File: src/rtl/alu_pkg.sv
// Shared definitions for the ALU arbiter: opcodes, FSM state encoding and
// requester identifiers.
package alu_pkg;

  localparam logic [2:0] OP_AND  = 3'b000;
  localparam logic [2:0] OP_OR   = 3'b001;
  localparam logic [2:0] OP_ADD  = 3'b010;
  localparam logic [2:0] OP_ZERO = 3'b011;
  localparam logic [2:0] OP_ANDN = 3'b100;
  localparam logic [2:0] OP_ORN  = 3'b101;
  localparam logic [2:0] OP_SUB  = 3'b110;
  localparam logic [2:0] OP_SLT  = 3'b111;

  typedef enum logic [1:0] {
    ST_IDLE = 2'd0,
    ST_EXEC = 2'd1,
    ST_RESP = 2'd2
  } state_t;

  localparam logic REQ_A = 1'b0;
  localparam logic REQ_B = 1'b1;

endpackage

File: src/rtl/alu_arbiter_if.sv
// Command and response channels of requesters A and B toward the shared ALU.
// Handshake: a transfer happens on a rising edge where valid && ready; the
// sender keeps valid and its payload stable until that edge.
interface alu_arbiter_if;
  import alu_pkg::*;

  logic       a_req_valid;
  logic       a_req_ready;
  logic [2:0] a_op;
  logic [3:0] a_x;
  logic [3:0] a_y;
  logic       a_rsp_valid;
  logic       a_rsp_ready;
  logic [3:0] a_rsp_data;

  logic       b_req_valid;
  logic       b_req_ready;
  logic [2:0] b_op;
  logic [3:0] b_x;
  logic [3:0] b_y;
  logic       b_rsp_valid;
  logic       b_rsp_ready;
  logic [3:0] b_rsp_data;

  logic       busy;

  modport master (
    output a_req_valid, a_op, a_x, a_y, a_rsp_ready,
    output b_req_valid, b_op, b_x, b_y, b_rsp_ready,
    input  a_req_ready, a_rsp_valid, a_rsp_data,
    input  b_req_ready, b_rsp_valid, b_rsp_data,
    input  busy
  );

  modport slave (
    input  a_req_valid, a_op, a_x, a_y, a_rsp_ready,
    input  b_req_valid, b_op, b_x, b_y, b_rsp_ready,
    output a_req_ready, a_rsp_valid, a_rsp_data,
    output b_req_ready, b_rsp_valid, b_rsp_data,
    output busy
  );

endinterface

File: src/rtl/alu_arbiter_alu.sv
// The lab's combinational 4-bit ALU; add and sub wrap mod 16, slt is unsigned.
module ALU
  import alu_pkg::*;
(
  input  logic [2:0] op,
  input  logic [3:0] x,
  input  logic [3:0] y,
  output logic [3:0] f
);

  always_comb begin
    f = 4'd0;
    case (op)
      OP_AND:  f = x & y;
      OP_OR:   f = x | y;
      OP_ADD:  f = x + y;
      OP_ZERO: f = 4'd0;
      OP_ANDN: f = x & ~y;
      OP_ORN:  f = x | ~y;
      OP_SUB:  f = x - y;
      OP_SLT:  f = {3'b000, (x < y)};
      default: f = 4'd0;
    endcase
  end

endmodule

File: src/rtl/alu_arbiter.sv
// Round-robin arbiter that shares one ALU between requesters A and B:
// accept in IDLE, compute from registered operands in EXEC, hold result in RESP.
module alu_arbiter
  import alu_pkg::*;
(
  input  logic         clk,
  input  logic         rst_n,
  alu_arbiter_if.slave bus,
  output logic [1:0]   dbg_state
);

  state_t     state_q, state_d;
  logic       prio_q;
  logic       own_q;
  logic [2:0] op_q;
  logic [3:0] x_q, y_q, res_q;
  logic [3:0] alu_f;
  logic       win;
  logic       accept;
  logic       rsp_hs;

  // Winner is only meaningful when at least one requester is valid.
  always_comb begin
    win = REQ_A;
    if (bus.a_req_valid && bus.b_req_valid) win = prio_q;
    else if (bus.b_req_valid)               win = REQ_B;
  end

  assign accept = (state_q == ST_IDLE) && (bus.a_req_valid || bus.b_req_valid);
  assign rsp_hs = (state_q == ST_RESP) &&
                  ((own_q == REQ_A) ? bus.a_rsp_ready : bus.b_rsp_ready);

  always_ff @(posedge clk or negedge rst_n) begin
    if (!rst_n) state_q <= ST_IDLE;
    else        state_q <= state_d;
  end

  always_comb begin
    state_d = state_q;
    case (state_q)
      ST_IDLE: if (accept) state_d = ST_EXEC;
      ST_EXEC: state_d = ST_RESP;
      ST_RESP: if (rsp_hs) state_d = ST_IDLE;
      default: state_d = ST_IDLE;
    endcase
  end

  always_comb begin
    bus.a_req_ready = 1'b0;
    bus.b_req_ready = 1'b0;
    bus.a_rsp_valid = 1'b0;
    bus.b_rsp_valid = 1'b0;
    bus.a_rsp_data  = res_q;
    bus.b_rsp_data  = res_q;
    bus.busy        = (state_q != ST_IDLE);
    if (state_q == ST_IDLE) begin
      bus.a_req_ready = bus.a_req_valid && (win == REQ_A);
      bus.b_req_ready = bus.b_req_valid && (win == REQ_B);
    end
    if (state_q == ST_RESP) begin
      bus.a_rsp_valid = (own_q == REQ_A);
      bus.b_rsp_valid = (own_q == REQ_B);
    end
  end

  // Operands are sampled only on the accept edge so later input changes are harmless.
  always_ff @(posedge clk or negedge rst_n) begin
    if (!rst_n) begin
      op_q   <= 3'd0;
      x_q    <= 4'd0;
      y_q    <= 4'd0;
      own_q  <= REQ_A;
      res_q  <= 4'd0;
      prio_q <= REQ_A;
    end else begin
      if (accept) begin
        own_q <= win;
        op_q  <= (win == REQ_B) ? bus.b_op : bus.a_op;
        x_q   <= (win == REQ_B) ? bus.b_x  : bus.a_x;
        y_q   <= (win == REQ_B) ? bus.b_y  : bus.a_y;
      end
      if (state_q == ST_EXEC) res_q <= alu_f;
      if (rsp_hs) prio_q <= ~own_q;
    end
  end

  ALU u_alu (
    .op (op_q),
    .x  (x_q),
    .y  (y_q),
    .f  (alu_f)
  );

  assign dbg_state = state_q;

endmodule

File: src/flat_wrapper.sv
// flat-port wrapper written by rule: the top's interface ports become plain ports
module alu_arbiter_flat import alu_pkg::*;
  (clk, rst_n, dbg_state, bus_a_req_valid, bus_a_op, bus_a_x, bus_a_y, bus_a_rsp_ready, bus_b_req_valid, bus_b_op, bus_b_x, bus_b_y, bus_b_rsp_ready, bus_a_req_ready, bus_a_rsp_valid, bus_a_rsp_data, bus_b_req_ready, bus_b_rsp_valid, bus_b_rsp_data, bus_busy);
  alu_arbiter_if bus_i ();
  input  logic clk;
  input  logic rst_n;
  output logic [1:0] dbg_state;
  input wire logic [$bits(bus_i.a_req_valid)-1:0] bus_a_req_valid;
  input wire logic [$bits(bus_i.a_op)-1:0] bus_a_op;
  input wire logic [$bits(bus_i.a_x)-1:0] bus_a_x;
  input wire logic [$bits(bus_i.a_y)-1:0] bus_a_y;
  input wire logic [$bits(bus_i.a_rsp_ready)-1:0] bus_a_rsp_ready;
  input wire logic [$bits(bus_i.b_req_valid)-1:0] bus_b_req_valid;
  input wire logic [$bits(bus_i.b_op)-1:0] bus_b_op;
  input wire logic [$bits(bus_i.b_x)-1:0] bus_b_x;
  input wire logic [$bits(bus_i.b_y)-1:0] bus_b_y;
  input wire logic [$bits(bus_i.b_rsp_ready)-1:0] bus_b_rsp_ready;
  output wire logic [$bits(bus_i.a_req_ready)-1:0] bus_a_req_ready;
  output wire logic [$bits(bus_i.a_rsp_valid)-1:0] bus_a_rsp_valid;
  output wire logic [$bits(bus_i.a_rsp_data)-1:0] bus_a_rsp_data;
  output wire logic [$bits(bus_i.b_req_ready)-1:0] bus_b_req_ready;
  output wire logic [$bits(bus_i.b_rsp_valid)-1:0] bus_b_rsp_valid;
  output wire logic [$bits(bus_i.b_rsp_data)-1:0] bus_b_rsp_data;
  output wire logic [$bits(bus_i.busy)-1:0] bus_busy;
  assign bus_i.a_req_valid = bus_a_req_valid;
  assign bus_i.a_op = bus_a_op;
  assign bus_i.a_x = bus_a_x;
  assign bus_i.a_y = bus_a_y;
  assign bus_i.a_rsp_ready = bus_a_rsp_ready;
  assign bus_i.b_req_valid = bus_b_req_valid;
  assign bus_i.b_op = bus_b_op;
  assign bus_i.b_x = bus_b_x;
  assign bus_i.b_y = bus_b_y;
  assign bus_i.b_rsp_ready = bus_b_rsp_ready;
  assign bus_a_req_ready = bus_i.a_req_ready;
  assign bus_a_rsp_valid = bus_i.a_rsp_valid;
  assign bus_a_rsp_data = bus_i.a_rsp_data;
  assign bus_b_req_ready = bus_i.b_req_ready;
  assign bus_b_rsp_valid = bus_i.b_rsp_valid;
  assign bus_b_rsp_data = bus_i.b_rsp_data;
  assign bus_busy = bus_i.busy;
  alu_arbiter u_core (.clk(clk), .rst_n(rst_n), .bus(bus_i), .dbg_state(dbg_state));
endmodule
File: config.mk
export PLATFORM = asap7
export DESIGN_NAME = alu_arbiter_flat
export DESIGN_NICKNAME = d
export VERILOG_FILES = /design/src/rtl/alu_pkg.sv /design/src/rtl/alu_arbiter_if.sv /design/src/rtl/alu_arbiter_alu.sv /design/src/rtl/alu_arbiter.sv /design/src/flat_wrapper.sv
export SDC_FILE = /design/constraint.sdc
export NUM_CORES = 1
export LEC_CHECK = 0
export BUFFER_PORTS_ARGS = -buffer_cell BUFx2_ASAP7_75t_R
export CORE_MARGIN = 1
export CORE_UTILIZATION = 58
export CORNER = BC
export CTS_CLUSTER_DIAMETER = 20
export CTS_CLUSTER_SIZE = 30
export DETAILED_ROUTE_END_ITERATION = 16
export GPL_TIMING_DRIVEN = 0
export HOLD_SLACK_MARGIN = 5.0
export PLACE_DENSITY = 0.87
export SLEW_MARGIN = 20
export SYNTH_ARGS = -nofsm -noshare
export SYNTH_HDL_FRONTEND = slang
export SYNTH_SLANG_ARGS = --single-unit
export TNS_END_PERCENT = 100
File: constraint.sdc
# times in ps, capacitances in fF
create_clock -name clk -period 549 [get_ports clk]
set_input_delay 27.45 -clock clk [delete_from_list [all_inputs] [get_ports clk]]
set_output_delay 27.45 -clock clk [all_outputs]
set_load 10 [all_outputs]
==> metrics.txt <==
outcome finished clean; commonest cells after routing, fill and taps aside 52 x BUFx2_ASAP7_75t_R, 25 x INVx1_ASAP7_75t_R, 19 x DFFASRHQNx1_ASAP7_75t_R, 19 x TIEHIx1_ASAP7_75t_R, 16 x NAND2x1_ASAP7_75t_R; routed via count 1,567; achievable clock frequency 4510 MHz; startpoint type of the worst setup path flip-flop; gpl congestion 0.497; residual DRC count 0; area fraction in and, or, nand and nor cells after synthesis 12.9%; delay of the slowest cell on the worst path 66 ps; pin slew with the least headroom to its limit 60.8 ps; number of buffers between clock root and the deepest sink 2; global routing's busiest layer M3; TritonCTS sink count 19; number of synthesized register bits 19; via count of the first global-routing pass 1,594; min Tclk post-route 222 ps; M2 Resource Use GR between 15 and 20%; die height 8.02 um; detailed placement HPWL 329 um; part of the Yosys area used for sequential elements approximately 34%; Slowest-stage cell, CP DFFASRHQNx1_ASAP7_75t_R; Antenna Diode Count 0; class of the tightest hold or removal check input port to asynchronous set/reset pin; H-tree depth 1; M4 capacity usage during global routing 2.77%; post-placement worst setup slack 331 ps; global route overflow 0; Routed wire per std cell 1.43 um; Worst Path Required 571 ps; count of non-filler cells in the finished layout 267; setup skew after layout 3.50 ps; Final Hold Violating Endpoints 0; total global-route track usage 8.00%; post-synthesis compound-gate area fraction between 20% and 30%; clock latency reported for the late side of the worst-skew pair 35 ps; setup-violating endpoint count in the final report 0; IO buf count 42; critical path peak fanout 6; peak supply drop roughly 0.0056 V; number of fill cells in the layout 177; arithmetic-cell share of the synthesized area counting full adders, half adders and majority gates between 4 and 5%; setup repair after global routing missed its margin no; cell row count 22; Yosys warning count 1; Avg Vias per Cell 5.87; category of the worst setup path capture point flip-flop; Initial Utilization 59.1%; FF/Latch Area 7.20 um^2; die width 8.02 um; first-iteration detailed-routing DRC count 33; post-synthesis cell count 158; crit path cell chain INVx1 > FAx1 > INVx1 > FAx1 > XOR2x1 > OA221x2 > AO21x1 > OAI21x1; NumNets Final 255; post-CTS clock slew at the launch and capture registers of the worst setup and hold paths 26 ps; post-CTS sizing 0; part of the cycle the worst path needs 40.4%; most frequent standard cell in the layout excluding fill and tap cells BUFx2_ASAP7_75t_R; WP buf/inv 2; core box area 35.6 um^2; global-route wire length before repair 669 um; area taken by multi-input logic gates 10.9 um^2; dominant combinational cell family by area after synthesis compound AO/OA/AOI/OAI gates; boundary pin count 43; routed wire length 381 um; Cell Pwr Density between 20,000 and 25,000 nW/um^2; cell count after placement 262; parity-gate share of the synthesized area counting xor and xnor cells approximately 6.3%; WHS around 7.7 ps; die outline area 64.4 um^2; TritonCTS clock tree built; Initial DRT Pass Iterations 3; leakage dissipation 13.9 nW; kind of critical path flip-flop to flip-flop; cell class contributing the biggest share of worst-path delay flip-flops; average footprint of a synthesized cell 0.133 um^2; fraction of final layout cells sized beyond drive strength 1 45.3%; pin count of the biggest net entering global routing 20; area growth from synthesis to layout 26.9%; arrival time of the worst setup path 244 ps; number of nets still failing antenna checks after routing 0; remaining max-slew budget at the tightest pin roughly 81%; Max Cap Viol 0; total CTS buffers 3; number of distinct library cells after synthesis 38; final worst-path setup slack roughly 330 ps; final sum of negative setup slack 0 ps; master cell of the clock root buffer BUFx2_ASAP7_75t_R; number of max-slew violations in the final report 0; M3 Use GR 17.3%; Post-Syn Area 21.0 um^2
## timing repair
item | CTS | global route
setup buffers | 0 | 0
endpoints found under the hold margin | 19 | 0
endpoints found under the setup margin | 0 | 0
hold buffers | 1 | 0
## cells in the mapped netlist (all sizes together)
library cell / n / area share [%]
OA211: 12 / 6.7
OA222: 2 / 1.7
OAI22: 1 / 0.69
TIEHI: 1 / 0.21
INV: 32 / 7.4
OR2: 2 / 0.83
XNOR2: 6 / 4.7
AO32: 1 / 0.55
AOI22: 2 / 1.4
MAJ: 3 / 1.9
DFFASRHQN: 19 / 34
OR3: 2 / 0.90
AO221: 2 / 1.5
FA: 3 / 2.9
AND2: 3 / 1.5
OAI21: 3 / 1.7
AO21: 9 / 3.7
OA221: 1 / 1.1
AOI211: 1 / 0.83
NOR2: 2 / 0.83
AND3: 4 / 1.7
XOR2: 2 / 1.6
BUF: 13 / 6.4
NAND2: 16 / 6.7
OA21: 4 / 1.9
AND4: 1 / 0.49
AOI21: 11 / 6.1
## state kept, by name (all words and copies together), names as in the netlist
register,cells
u_core.bus.a_rsp_data,4
u_core.x_q,4
u_core.y_q,4
u_core.op_q,3
u_core.dbg_state,2
u_core.own_q,1
u_core.prio_q,1
## per-layer routing
layer | wire, um | vias up
M3 | 197 | 86
M4 | 33 | 20
M1 | - | 619
M6 | 0 | 0
M7 | 0 | -
M5 | 20 | 0
M2 | 129 | 842
## cell type report
cell class	instances	area share, %
multi-input cells	93	40.8
flip-flops and latches	19	27.0
repair buffers	43	11.7
inverters	32	5.84
plain buffers	13	5.02
well taps	44	4.81
tie cells	19	3.11
clock buffers	4	1.69
## report_power, final
group	internal (mW)	switching, mW
Clock	0.0197	0.0167
Combinational	0.174	0.211
Sequential	0.0940	0.0336
Total	0.287	0.261
## stage by stage
step | power, mW | util, % | cell area [um^2]
6_report | 0.548 | 75.0 | 26.7
3_5_place_dp | 0.514 | 73.5 | 26.2
5_1_grt | 0.565 | 75.0 | 26.7
2_1_floorplan | 0.464 | - | 21.8
4_1_cts | 0.549 | 75.0 | 26.7
3_3_place_gp | 0.506 | 73.5 | 26.2
## final timing paths
check / startpoint / end / slack (ps) / cells past startpoint
hold / removal: rst_n / u_core.bus.a_rsp_data[3] / 8 / 2
hold reg to reg: u_core.bus.a_rsp_data[2] / u_core.bus.a_rsp_data[2] / 39 / 1
setup reg to reg: u_core.y_q[1] / u_core.bus.a_rsp_data[3] / 327 / 8
min in group clk: bus_a_rsp_ready / u_core.prio_q / 9 / 3
max in group asynchronous: rst_n / u_core.op_q[2] / 526 / 2
setup / recovery: u_core.y_q[1] / u_core.bus.a_rsp_data[3] / 327 / 8
## worst reg2reg max path, delay by kind of cell (launching register included)
family          cells  stage delay, ps
compound gates      3              48
xor+xnor            1              23
fa+ha+maj           2              39
buf+inv             2              35
flops               1              66
## logic make-up (layout without fill, tap and decap cells)
| logic type | count (synthesis) | after routing |
|---|---|---|
| compound gates | 49 | 49 |
| xor+xnor | 8 | 8 |
| fa+ha+maj | 6 | 6 |
| buf+inv | 45 | 92 |
| flops | 19 | 19 |
| other cells | 1 | 19 |
| simple gates | 30 | 30 |
Power figures use the tool's default switching activity.
